`src/rtl/univ_shreg_pkg.sv`:
```
// Shared types for the universal shift register: operation modes and the
// sequencer FSM states. The optional parity output is controlled by the
// UNIV_SHREG_PARITY_EN macro in the top module.
package univ_shreg_pkg;

    // Operation select. 3'b111 is reserved and behaves like HOLD.
    typedef enum logic [2:0] {
        MODE_HOLD = 3'b000,
        MODE_LOAD = 3'b001,
        MODE_SHL  = 3'b010,
        MODE_SHR  = 3'b011,
        MODE_ROTL = 3'b100,
        MODE_ROTR = 3'b101,
        MODE_ASHR = 3'b110,
        MODE_RSVD = 3'b111
    } mode_e;

    // Sequencer states.
    typedef enum logic [1:0] {
        ST_IDLE = 2'd0,
        ST_RUN  = 2'd1,
        ST_DONE = 2'd2
    } state_e;

    // True for modes that can be repeated as a multi-step sequence.
    function automatic logic is_seq_mode(input logic [2:0] m);
        logic r;
        case (m)
            MODE_SHL, MODE_SHR, MODE_ROTL, MODE_ROTR, MODE_ASHR: r = 1'b1;
            default:                                             r = 1'b0;
        endcase
        return r;
    endfunction

endpackage

```
`src/rtl/univ_shreg_step.sv`:
```
// One single-bit step of the shift/rotate operations. Purely combinational;
// shared by legacy single-step operation and every RUN step of a sequence.
// LOAD is not handled here (it needs parallel data); it passes the value through.
module univ_shreg_step
    import univ_shreg_pkg::*;
#(
    parameter int WIDTH = 8
) (
    input  logic [WIDTH-1:0] i_value,
    input  logic [2:0]       i_mode,
    input  logic             i_serial_l,
    input  logic             i_serial_r,
    output logic [WIDTH-1:0] o_next
);

    // Next value for a single step of the selected mode.
    always_comb begin
        o_next = i_value;
        case (i_mode)
            MODE_SHL:  o_next = {i_value[WIDTH-2:0], i_serial_r};
            MODE_SHR:  o_next = {i_serial_l, i_value[WIDTH-1:1]};
            MODE_ROTL: o_next = {i_value[WIDTH-2:0], i_value[WIDTH-1]};
            MODE_ROTR: o_next = {i_value[0], i_value[WIDTH-1:1]};
            MODE_ASHR: o_next = {i_value[WIDTH-1], i_value[WIDTH-1:1]};
            default:   o_next = i_value;
        endcase
    end

endmodule

```
`src/rtl/univ_shift_reg_seq.sv`:
```
// Universal shift register with a sequenced multi-bit shift engine.
// IDLE executes the live mode once per enabled edge; start with a shift-type
// mode and non-zero amount runs RUN for min(shift_amt, WIDTH) enabled edges,
// then pulses done for one enabled cycle.
// Optional: define UNIV_SHREG_PARITY_EN to add a registered parity_out port.
module univ_shift_reg_seq
    import univ_shreg_pkg::*;
#(
    parameter int WIDTH = 8,
    parameter int CNT_W = $clog2(WIDTH + 1)
) (
    input  logic             clk,
    input  logic             reset_n,
    input  logic             enable,
    input  logic [2:0]       mode,
    input  logic             start,
    input  logic [CNT_W-1:0] shift_amt,
    input  logic [WIDTH-1:0] parallel_in,
    input  logic             serial_in_r,
    input  logic             serial_in_l,
    output logic [WIDTH-1:0] parallel_out,
    output logic             serial_out_l,
    output logic             serial_out_r,
    output logic             busy,
    output logic             done
`ifdef UNIV_SHREG_PARITY_EN
    ,
    output logic             parity_out
`endif
);

    state_e           r_state;
    logic [CNT_W-1:0] r_cnt;
    logic [2:0]       r_mode;
    logic [WIDTH-1:0] r_reg;
    logic             r_busy;
    logic             r_done;

    logic [2:0]       w_step_mode;
    logic [WIDTH-1:0] w_step_val;
    logic [WIDTH-1:0] w_next_val;
    logic [CNT_W-1:0] w_amt_clamped;
    logic             w_seq_ok;
    logic             w_seq_start;
    logic             w_reg_we;

    // In RUN the latched mode drives the step; otherwise the live mode does.
    assign w_step_mode = (r_state == ST_RUN) ? r_mode : mode;

    univ_shreg_step #(
        .WIDTH (WIDTH)
    ) u_step (
        .i_value    (r_reg),
        .i_mode     (w_step_mode),
        .i_serial_l (serial_in_l),
        .i_serial_r (serial_in_r),
        .o_next     (w_step_val)
    );

    // LOAD only reaches the register outside RUN (RUN never latches LOAD).
    assign w_next_val = ((r_state != ST_RUN) && (mode == MODE_LOAD)) ? parallel_in : w_step_val;

    // Amounts beyond the register width are equivalent to a full-width sequence.
    assign w_amt_clamped = (shift_amt > CNT_W'(WIDTH)) ? CNT_W'(WIDTH) : shift_amt;

    assign w_seq_ok    = is_seq_mode(mode) && (shift_amt != '0);
    assign w_seq_start = start && w_seq_ok;

    // The register is untouched on the edge that enters RUN and in DONE.
    assign w_reg_we = enable &&
                      (((r_state == ST_IDLE) && !w_seq_start) || (r_state == ST_RUN));

    // Data register update.
    always_ff @(posedge clk or negedge reset_n) begin
        if (!reset_n) begin
            r_reg <= '0;
        end else if (w_reg_we) begin
            r_reg <= w_next_val;
        end
    end

    // Sequencer FSM with step counter and registered busy/done decodes.
    always_ff @(posedge clk or negedge reset_n) begin
        if (!reset_n) begin
            r_state <= ST_IDLE;
            r_cnt   <= '0;
            r_mode  <= MODE_HOLD;
            r_busy  <= 1'b0;
            r_done  <= 1'b0;
        end else if (enable) begin
            case (r_state)
                ST_IDLE: begin
                    if (start) begin
                        if (w_seq_ok) begin
                            r_state <= ST_RUN;
                            r_mode  <= mode;
                            r_cnt   <= w_amt_clamped;
                            r_busy  <= 1'b1;
                            r_done  <= 1'b0;
                        end else begin
                            // Degenerate request: the op already ran this edge.
                            r_state <= ST_DONE;
                            r_busy  <= 1'b0;
                            r_done  <= 1'b1;
                        end
                    end
                end
                ST_RUN: begin
                    r_cnt <= r_cnt - CNT_W'(1);
                    if (r_cnt == CNT_W'(1)) begin
                        r_state <= ST_DONE;
                        r_busy  <= 1'b0;
                        r_done  <= 1'b1;
                    end
                end
                ST_DONE: begin
                    r_state <= ST_IDLE;
                    r_done  <= 1'b0;
                end
                default: begin
                    r_state <= ST_IDLE;
                    r_cnt   <= '0;
                    r_busy  <= 1'b0;
                    r_done  <= 1'b0;
                end
            endcase
        end
    end

`ifdef UNIV_SHREG_PARITY_EN
    logic r_parity;

    // Parity tracks the register, updated on the same edges.
    always_ff @(posedge clk or negedge reset_n) begin
        if (!reset_n) begin
            r_parity <= 1'b0;
        end else if (w_reg_we) begin
            r_parity <= ^w_next_val;
        end
    end

    assign parity_out = r_parity;
`endif

    assign parallel_out = r_reg;
    assign serial_out_l = r_reg[WIDTH-1];
    assign serial_out_r = r_reg[0];
    assign busy         = r_busy;
    assign done         = r_done;

endmodule

```
`config.mk`:
```
export PLATFORM = ihp-sg13g2
export DESIGN_NAME = univ_shift_reg_seq
export DESIGN_NICKNAME = d
export VERILOG_FILES = /design/src/rtl/univ_shreg_pkg.sv /design/src/rtl/univ_shreg_step.sv /design/src/rtl/univ_shift_reg_seq.sv
export SDC_FILE = /design/constraint.sdc
export NUM_CORES = 1
export LEC_CHECK = 0
export ABC_AREA = 1
export BUFFER_PORTS_ARGS = -buffer_cell sg13g2_buf_2
export CORE_UTILIZATION = 55
export CTS_BUF_LIST = sg13g2_buf_8 sg13g2_buf_16
export CTS_CLUSTER_DIAMETER = 40
export DETAILED_ROUTE_END_ITERATION = 8
export GPL_TIMING_DRIVEN = 0
export PLACE_DENSITY = 0.81
export SETUP_SLACK_MARGIN = 0.05
export SLEW_MARGIN = 20
export SYNTH_ARGS = -nofsm -noshare
export SYNTH_HDL_FRONTEND = slang
export SYNTH_SLANG_ARGS = --single-unit
```
`constraint.sdc`:
```
create_clock -name clk -period 1.3 [get_ports clk]
set_input_delay 0.195 -clock clk [delete_from_list [all_inputs] [get_ports clk]]
set_output_delay 0.195 -clock clk [all_outputs]
set_load 0.1 [all_outputs]
```
==> results by group, run 1 <==
Run status
  • Status: finished, violations left
  • Violated checks: negative setup slack

Global route
  • Total Routing Usage GR: 0.0803
  • Grt ovf: 0
  • Number of global-route vias before repair: around 1,400
  • Initial antenna violation count: 0
  • First-pass GRT wire length: around 8.6 mm
  • Largest net degree at the start of global routing: 9

Die
  • Die height: ~100 um
  • Starting Density: 0.594
  • Ports: 33
  • Die area: approximately 10000 um2
  • TAP cells: 0
  • Core Region: between 3000 and 4000 um2
  • Die X-Extent: roughly 100 um
  • # rows: 16

Power and ir drop
  • Switch Pwr: approximately 1.6 mW
  • Comb pwr share: 0.521
  • Maximum VDD drop: 0.0102 V
  • Clock Power Share: 0.124
  • Cell Int Power: ~2 mW
  • Net Sw Frac: 0.433
  • Total power: about 3.6 mW
  • Seq pwr share: 0.354
  • Leak Pwr: 73.8 nW
  • Pwr/cell area: 1150 nW/um2

Worst setup path
  • Worst reg2reg setup slack: -0.02 ns
  • Origin of the worst setup path: r_state[1]$_DFFE_PN0P_
  • Critical path capture point type: flop
  • Worst Setup Path Type: flop to flop
  • Worst-path maximum fanout: 7
  • Arrival time at the worst endpoint: about 1.4 ns
  • Reg2reg start: r_state[1]$_DFFE_PN0P_
  • Worst setup SP type: flop
  • Data required, critical path: 1.33 ns

Synth
  • Mapped Area: 2310 um2
  • Syn_nets: between 150 and 200
  • Post-Syn Instances: 178
  • Seq/Total Area, Yosys: 0.381
  • Seq cells post-synth: 18
  • Synth Warn #: 1
  • Distinct cells, synth: 27
  • Syn Area/Cell: 13.0 um2

Cells and area
  • P&R area growth vs syn: 34.9%
  • Layout Utilization: 0.801
  • ANT cells: 0
  • Finished Cell Area: 3120 um2
  • Share of cells above drive strength 1: 0.373
  • Commonest cells after routing, fill and taps aside: buf_2 (38), nand2_2 (32), buf_1 (31), nand2_1 (22), nand3_1 (21)
  • Nets: 276
  • Most common cell after layout, fill and taps aside: buf_2

Routing
  • First-pass detailed-route iteration total: 4
  • Antenna viol nets, final: 0
  • Initial DRC count: 120
  • Post-DR wirelength/cell: between 20 and 25 um
  • Uppermost layer routed: Metal4
  • Metal3 Routed Length: roughly 2.5 mm
  • Residual DRC: 0
  • Vias: about 1,500
  • Drt via density: approximately 5.7
  • Metal4 wire len: around 420 um
  • Drt total wl: 5.80 mm
  • Routed Metal2 length: 2.91 mm

Timing
  • Least-Margin Pin Slew: roughly 0.25 ns
  • Setup TNS: -0.0766 ns
  • Layout Skew: about 0.0017 ns
  • Final-report max-slew violation count: 0
  • Slew margin rel.: 0.899
  • RSZ-0062 raised after global routing: yes
  • Final Cycle Share: 1.02
  • Max frequency: around 760 MHz
  • Final Hold Fails: 0
  • Pins over their fanout limit: 0
  • Final setup viols: 5
  • Worst setup margin: -0.0210 ns
  • Period minus WS final: approximately 1.3 ns

Placed design
  • Port-buffer cells: 32
  • Detailed Place HPWL: 3.95 mm
  • GP Congestion: slightly below 0.5
  • DP Area: 2640 um2
  • Pre-CTS WS: -0.243 ns

CTS
  • Worst-Skew Late Latency: about 0.14 ns
  • Clk sinks: 18
  • CTS tree: built
  • CTS Buf Count: 5
  • Clk pin slew, worst setup/hold paths: 0.03 ns
  • Root Buffer: buf_8
  • H-tree depth: 2
  • Clock tree buffer depth: 2
  • Hold_buf cts: 0

Hold path
  • Worst Hold Class: primary input to asynchronous set/reset pin

Run
  • Max-cap violations: 0
state kept, by name (all words and copies together) (netlist names):
name,count
parallel_out,8
busy,1
r_cnt,4
r_mode,3
r_state,2
synthesized netlist by cell type:
cell type / n / area share
nand2_1: 35 / 0.11
xnor2_1: 1 / 0.0063
a21oi_1: 7 / 0.027
o21ai_1: 10 / 0.039
inv_2: 1 / 0.0031
nand2b_1: 6 / 0.024
nor3_2: 1 / 0.0071
buf_1: 4 / 0.013
nand2_2: 19 / 0.089
and3_1: 1 / 0.0055
inv_1: 13 / 0.031
nor2_1: 13 / 0.041
nor2b_2: 1 / 0.0055
nand3b_1: 1 / 0.0055
a22oi_1: 2 / 0.0094
dfrbpq_1: 18 / 0.38
or2_1: 1 / 0.0039
nor2b_1: 3 / 0.012
nand3_1: 21 / 0.082
inv_4: 2 / 0.0094
nand4_1: 1 / 0.0047
buf_4: 1 / 0.0063
a221oi_1: 1 / 0.0063
nor3_1: 9 / 0.035
buf_8: 2 / 0.020
nor2_2: 3 / 0.014
mux2_1: 1 / 0.0078
stage by stage:
step	cells	hold slack, ns
2_1_floorplan	178	0.266
5_1_grt	255	0.273
4_1_cts	233	0.268
3_5_place_dp	215	0.284
6_report	255	0.271
3_3_place_gp	210	0.276
per-layer routing:
layer,vias to the layer above,global-route usage
Metal1,747,-
Metal2,647,0.195
Metal3,63,0.127
Metal4,0,0.00901
Metal5,-,0
critical path, stage by stage (launching register included):
cell      delay, ns
dfrbpq_2       0.20
buf_2          0.09
nor2_2         0.06
nand2b_1       0.07
nand2_2        0.05
nand3_1        0.12
nand3_1        0.07
buf_4          0.10
buf_8          0.07
nand2_2        0.13
nand2_2        0.05
nand3_1        0.08
nand2_1        0.06
nand2_2        0.04
power by group through the flow:
stage / Sequential, mW / Clock [mW] / Combinational, mW
after floorplan: 1.70 / 0 / 0.766
after global placement: 1.26 / 0 / 1.48
after detailed placement: 1.27 / 0 / 1.54
after CTS: 1.26 / 0.449 / 1.65
after global routing: 1.29 / 0.469 / 2.00
final: 1.27 / 0.445 / 1.87
layout make-up:
class | instances | area [um2]
plain buffers | 7 | 98.0
inverters | 16 | 103
multi-input cells | 137 | 1290
clock buffers | 5 | 118
clock inverters | 2 | 10.9
flip-flops and latches | 18 | 885
repair buffers | 70 | 615
fillers | 165 | 773
logic make-up (layout without fill, tap and decap cells):
family	after synthesis	count (layout)	synth area share
simple gates	115	115	0.440
buf+inv	23	100	0.0824
compound gates	20	20	0.0824
flops	18	18	0.381
xor+xnor	1	1	0.00628
mux	1	1	0.00785
worst paths after layout:
path | endpoint | cells after the start
max | parallel_out[6]$_DFFE_PN0P_ | 13
min | r_cnt[3]$_DFFE_PN0P_ | 1
max reg2reg | parallel_out[6]$_DFFE_PN0P_ | 13
min reg2reg | r_cnt[0]$_DFFE_PN0P_ | 2
max in group asynchronous | busy$_DFFE_PN0P_ | 3
min in group clk | r_cnt[0]$_DFFE_PN0P_ | 3
repair_timing:
action | in CTS | in global routing
pin swaps | 4 | 14
resized for setup | 10 | 16
endpoints found under the setup margin | 12 | 17
setup buffers | 11 | 22
Power figures use the tool's default switching activity.
==> inputs of run 2 (changes only) <==
SKIP_CTS_REPAIR_TIMING = 1   (was not set)
==> results by group, run 2 (same netlist as run 1, synthesis figures left out) <==
Routing
  • Routed Metal2 length: 2.87 mm (was 2.91 mm)
  • First-pass detailed-route iteration total: 4 (unchanged)
  • Drt total wl: 5.89 mm (was 5.80 mm)
  • Drt via density: 5.94 (was 5.71)
  • Metal3 Routed Length: 2.47 mm (about the same)
  • Post-DR wirelength/cell: 23.1 um (was 22.7 um)
  • Metal4 wire len: 558 um (was 423 um)
  • Antenna viol nets, final: 0 (unchanged)
  • Vias: 1,514 (was 1,457)
  • Residual DRC: 0 (unchanged)
  • Initial DRC count: 159 (was 120)

Placed design
  • Pre-CTS WS: -0.243 ns (unchanged)
  • DP Area: 2640 um2 (unchanged)
  • Detailed Place HPWL: 3.95 mm (unchanged)
  • GP Congestion: 0.490 (unchanged)
  • Placed Cells: 215 (unchanged)
  • Port-buffer cells: 32 (unchanged)

Global route
  • Grt ovf: 0 (unchanged)
  • Metal3 usage: 0.123 (was 0.127)
  • Metal4 Use GR: 0.00351 (was 0.00901)
  • Initial antenna violation count: 0 (unchanged)
  • Largest net degree at the start of global routing: 9 (unchanged)
  • Layer with the highest usage: Metal2 (unchanged)
  • Number of global-route vias before repair: 1,371 (was 1,428)
  • Metal2 GRT Util: 0.186 (was 0.195)
  • First-pass GRT wire length: 8.12 mm (was 8.60 mm)
  • Total Routing Usage GR: 0.0760 (was 0.0803)

Die
  • Core Region: 3890 um2 (unchanged)
  • Die X-Extent: 99.8 um (unchanged)
  • Die area: 9970 um2 (unchanged)
  • TAP cells: 0 (unchanged)
  • Starting Density: 0.594 (unchanged)
  • # rows: 16 (unchanged)
  • Ports: 33 (unchanged)
  • Die height: 99.8 um (unchanged)

Cells and area
  • Sequential standard cell area: 885 um2 (unchanged)
  • Max FFs per register: 8 (unchanged)
  • Fill cell count: 170 (was 165)
  • Finished Cell Area: 3100 um2 (was 3120 um2)
  • Nets: 276 (unchanged)
  • Share of cells above drive strength 1: 0.349 (was 0.373)
  • Non-Filler Instances: 255 (unchanged)
  • Commonest cells after routing, fill and taps aside: buf_1 (35), buf_2 (35), nand2_2 (30), nand2_1 (24), nand3_1 (21) (was buf_2 (38), nand2_2 (32), buf_1 (31), nand2_1 (22), nand3_1 (21))
  • P&R area growth vs syn: 34.0% (was 34.9%)
  • Multi-input combinational cell area: 1280 um2 (was 1290 um2)
  • ANT cells: 0 (unchanged)

Timing
  • Worst setup margin: -0.129 ns (was -0.0210 ns)
  • Period minus WS final: 1.43 ns (was 1.32 ns)
  • Slew margin rel.: 0.896 (was 0.899)
  • Final-report max-slew violation count: 0 (unchanged)
  • Layout Skew: 0.00137 ns (was 0.00168 ns)
  • Setup TNS: -0.708 ns (was -0.0766 ns)
  • RSZ-0062 raised after global routing: yes (unchanged)
  • Least-Margin Pin Slew: 0.261 ns (was 0.252 ns)
  • Final Hold Fails: 0 (unchanged)
  • Final setup viols: 9 (was 5)
  • Pins over their fanout limit: 0 (unchanged)
  • Hold WS: 0.272 ns (was 0.271 ns)
  • Max frequency: 700 MHz (was 757 MHz)
  • Final Cycle Share: 1.10 (was 1.02)

Run status
  • Violated checks: negative setup slack (unchanged)
  • Status: finished, violations left (unchanged)

Power and ir drop
  • Maximum VDD drop: 0.0100 V (was 0.0102 V)
  • Leak Pwr: 74.5 nW (was 73.8 nW)
  • Pwr/cell area: 1160 nW/um2 (was 1150 nW/um2)

Worst setup path
  • Critical path capture point type: flop (unchanged)
  • Worst reg2reg setup slack: -0.13 ns (was -0.02 ns)
  • Worst setup SP type: flop (unchanged)
  • Arrival time at the worst endpoint: 1.45 ns (was 1.35 ns)
  • Worst-path maximum fanout: 6 (was 7)
  • Data required, critical path: 1.32 ns (was 1.33 ns)
  • Worst Setup Path Type: flop to flop (unchanged)

Run
  • Max-cap violations: 0 (unchanged)

CTS
  • Clk pin slew, worst setup/hold paths: 0.03 ns (about the same)
  • CTS Buf Count: 5 (unchanged)
  • Worst-Skew Late Latency: 0.14 ns (about the same)
  • CTS tree: built (unchanged)
  • Clock tree buffer depth: 2 (unchanged)
  • H-tree depth: 2 (unchanged)
  • Clk sinks: 18 (unchanged)
  • Root Buffer: buf_8 (unchanged)

Hold path
  • Worst Hold Class: primary input to asynchronous set/reset pin (unchanged)
## run 2: through the flow
step                      utilization  power (mW)
after floorplan                     -        2.47
after global placement          0.669        2.74
after detailed placement        0.679        2.81
after CTS                       0.712        3.27
after global routing            0.796        3.76
final                           0.796        3.59
## run 2: worst max-delay path: stages, from the launching register on
cell and delay [ns]:
dfrbpq_2 0.21, inv_4 0.04, buf_1 0.07, buf_1 0.06, buf_1 0.07, buf_1 0.07
buf_1 0.07, buf_1 0.07, buf_1 0.08, buf_1 0.07, buf_1 0.08, buf_1 0.08
buf_1 0.08, buf_1 0.07, buf_1 0.06, buf_1 0.07, a21oi_1 0.05
## run 2: per-layer routing
metal	part of all wire	vias to the layer above
Metal4	0.095	0
Metal2	0.49	681
Metal1	-	747
Metal5	0	-
Metal3	0.42	86
## run 2: layout make-up
cell class / instances / area share
Multi-Input combinational cell: 137 / 0.413
Buffer: 7 / 0.0316
Inverter: 16 / 0.0334
Timing Repair Buffer: 70 / 0.194
Clock buffer: 5 / 0.0381
Sequential cell: 18 / 0.286
Clock inverter: 2 / 0.00351
## run 2: final timing paths
path,start,end,depth (start not counted)
min in group clk,mode[0],r_mode[0]$_DFFE_PN0P_,2
hold / removal,reset_n,r_cnt[3]$_DFFE_PN0P_,1
setup / recovery,r_state[1]$_DFFE_PN0P_,r_state[1]$_DFFE_PN0P_,16
max in group asynchronous,reset_n,r_mode[2]$_DFFE_PN0P_,3
setup reg to reg,r_state[1]$_DFFE_PN0P_,r_state[1]$_DFFE_PN0P_,16
hold reg to reg,r_cnt[0]$_DFFE_PN0P_,r_cnt[0]$_DFFE_PN0P_,2
## run 2: power breakdown
group	switching (mW)	internal (mW)	total [mW]
registers	0.167	1.11	1.27
logic	1.24	0.633	1.88
clock network	0.155	0.287	0.442
total	1.57	2.03	3.59
==> inputs of run 3 (changes only) <==
CELL_PAD_IN_SITES_DETAIL_PLACEMENT = 0   (was not set)
CELL_PAD_IN_SITES_GLOBAL_PLACEMENT = 1   (was not set)
CORE_ASPECT_RATIO = 0.8   (was not set)
CORE_UTILIZATION = 41   (was 55)
MAX_ROUTING_LAYER = Metal4   (was not set)
PLACE_DENSITY = not set   (was 0.81)
PLACE_DENSITY_LB_ADDON = 0.1   (was not set)
==> results by group, run 3 (same netlist as run 1, synthesis figures left out) <==
CTS
  • Clock tree buffer depth: 2 (unchanged)
  • CTS tree: built (unchanged)
  • Root Buffer: buf_8 (unchanged)
  • Worst-Skew Late Latency: 0.14 ns (about the same)
  • H-tree depth: 2 (unchanged)
  • Clk pin slew, worst setup/hold paths: 0.03 ns (about the same)
  • Clk sinks: 18 (unchanged)
  • CTS Buf Count: 5 (unchanged)

Timing
  • Least-Margin Pin Slew: 0.268 ns (was 0.261 ns)
  • Hold WS: 0.265 ns (was 0.272 ns)
  • Setup TNS: -0.112 ns (was -0.708 ns)
  • Max frequency: 742 MHz (was 700 MHz)
  • Final setup viols: 6 (was 9)
  • Layout Skew: 0.00258 ns (was 0.00137 ns)
  • Final-report max-slew violation count: 0 (unchanged)
  • Final Hold Fails: 0 (unchanged)
  • RSZ-0062 raised after global routing: yes (unchanged)
  • Period minus WS final: 1.35 ns (was 1.43 ns)
  • Pins over their fanout limit: 0 (unchanged)
  • Slew margin rel.: 0.893 (was 0.896)
  • Worst setup margin: -0.0469 ns (was -0.129 ns)
  • Final Cycle Share: 1.04 (was 1.10)

Worst setup path
  • Worst reg2reg setup slack: -0.05 ns (was -0.13 ns)
  • Length in cells of the worst reg-to-reg path: 15 (was 16)
  • Data required, critical path: 1.33 ns (was 1.32 ns)
  • Reg2reg start: r_state[1]$_DFFE_PN0P_ (unchanged)
  • Worst setup SP type: flop (unchanged)
  • Reg2reg end: parallel_out[7]$_DFFE_PN0P_ (was r_state[1]$_DFFE_PN0P_)
  • Critical path capture point type: flop (unchanged)
  • Worst Setup Path Type: flop to flop (unchanged)
  • Arrival time at the worst endpoint: 1.37 ns (was 1.45 ns)
  • Worst-path maximum fanout: 7 (was 6)

Cells and area
  • Share of cells above drive strength 1: 0.344 (was 0.349)
  • Commonest cells after routing, fill and taps aside: buf_2 (34), nand2_2 (28), nand2_1 (26), buf_1 (24), nand3_1 (21) (was buf_1 (35), buf_2 (35), nand2_2 (30), nand2_1 (24), nand3_1 (21))
  • Non-Filler Instances: 241 (was 255)
  • ANT cells: 0 (unchanged)
  • P&R area growth vs syn: 28.9% (was 34.0%)
  • Nets: 262 (was 276)
  • Fill cell count: 324 (was 170)
  • Most common cell after layout, fill and taps aside: buf_2
  • Max FFs per register: 8 (unchanged)

Placed design
  • Pre-CTS WS: -0.232 ns (was -0.243 ns)
  • Port-buffer cells: 32 (unchanged)
  • GP Congestion: 0.601 (was 0.490)
  • Detailed Place HPWL: 3.80 mm (was 3.95 mm)
  • Placed Cells: 216 (was 215)

Global route
  • Initial antenna violation count: 0 (unchanged)
  • Total Routing Usage GR: 0.0832 (was 0.0760)
  • Largest net degree at the start of global routing: 9 (unchanged)
  • First-pass GRT wire length: 8.11 mm (was 8.12 mm)
  • Grt ovf: 0 (unchanged)
  • Number of global-route vias before repair: 1,418 (was 1,371)

Run
  • Max-cap violations: 0 (unchanged)

Routing
  • Drt via density: 5.57 (was 5.94)
  • Initial DRC count: 53 (was 159)
  • Vias: 1,343 (was 1,514)
  • Residual DRC: 0 (unchanged)
  • Antenna viol nets, final: 0 (unchanged)
  • Drt total wl: 5.14 mm (was 5.89 mm)
  • Post-DR wirelength/cell: 21.3 um (was 23.1 um)
  • First-pass detailed-route iteration total: 4 (unchanged)

Hold path
  • Worst hold endpoint: r_mode[0]$_DFFE_PN0P_
  • Worst Hold Class: primary input to flop (was primary input to asynchronous set/reset pin)
  • HP Start: mode[0]
  • Hold Path Depth: 2

Die
  • Ports: 33 (unchanged)
  • Die X-Extent: 119 um (was 99.8 um)
  • TAP cells: 0 (unchanged)
  • Die area: 12,200 um2 (was 9970 um2)
  • Die height: 102 um (was 99.8 um)
  • Core Region: 5370 um2 (was 3890 um2)
  • # rows: 17 (was 16)
  • Starting Density: 0.431 (was 0.594)

Power and ir drop
  • Maximum VDD drop: 0.00970 V (was 0.0100 V)
  • Leak Pwr: 165 nW (was 74.5 nW)
  • Pwr/cell area: 1160 nW/um2 (about the same)

Run status
  • Violated checks: negative setup slack (unchanged)
  • Status: finished, violations left (unchanged)
[run 3: metrics by stage]
step	util	power [mW]	cell area, um2
after global routing	0.555	3.64	2980
final	0.555	3.45	2980
after floorplan	-	2.47	2310
after detailed placement	0.493	2.81	2650
after global placement	0.485	2.77	2600
after CTS	0.517	3.28	2780
[run 3: worst max path at each step]
stage / end / start / slack (ns)
floorplan: parallel_out[0]$_DFFE_PN0P_ / r_state[1]$_DFFE_PN0P_ / 0.01
global route: parallel_out[7]$_DFFE_PN0P_ / r_state[1]$_DFFE_PN0P_ / -0.17
global placement: parallel_out[6]$_DFFE_PN0P_ / shift_amt[2] / -0.07
detailed placement: parallel_out[6]$_DFFE_PN0P_ / r_state[0]$_DFFE_PN0P_ / -0.23
finish: parallel_out[7]$_DFFE_PN0P_ / r_state[1]$_DFFE_PN0P_ / -0.05
CTS: parallel_out[3]$_DFFE_PN0P_ / r_state[0]$_DFFE_PN0P_ / -0.26
[run 3: area by class of cell]
class	count	area, um2	area share
flip-flops and latches	18	885	0.297
plain buffers	7	92.5	0.0311
clock inverters	2	10.9	0.00365
multi-input cells	137	1270	0.427
inverters	16	102	0.0341
repair buffers	56	499	0.167
clock buffers	5	118	0.0396
[run 3: worst max-delay path, cell delays in order (launching register included)]
cell and delay (ns):
dfrbpq_2 0.23, buf_8 0.09, nor2_2 0.03, nand2b_1 0.05, nand2_2 0.07, nor2_2 0.09, nand2_2 0.06, nand3_1 0.06
buf_4 0.10, buf_8 0.07, nand2_2 0.11, buf_1 0.10, nand2_1 0.03, nand2_1 0.05, nand3_1 0.04, nand2_1 0.05
[run 3: power by group]
group          total [mW]  switching (mW)  internal [mW]
Sequential           1.27           0.162           1.11
Combinational        1.72            1.15          0.570
Clock               0.458           0.170          0.288
[run 3: per-layer routing]
metal / part of all wire / vias up / wire, um / GRT usage
Metal5: 0 / - / 0 / -
Metal2: 0.50 / 610 / 2570 / 0.139
Metal3: 0.49 / 16 / 2500 / 0.105
Metal1: - / 717 / - / -
Metal4: 0.013 / 0 / 68 / 0
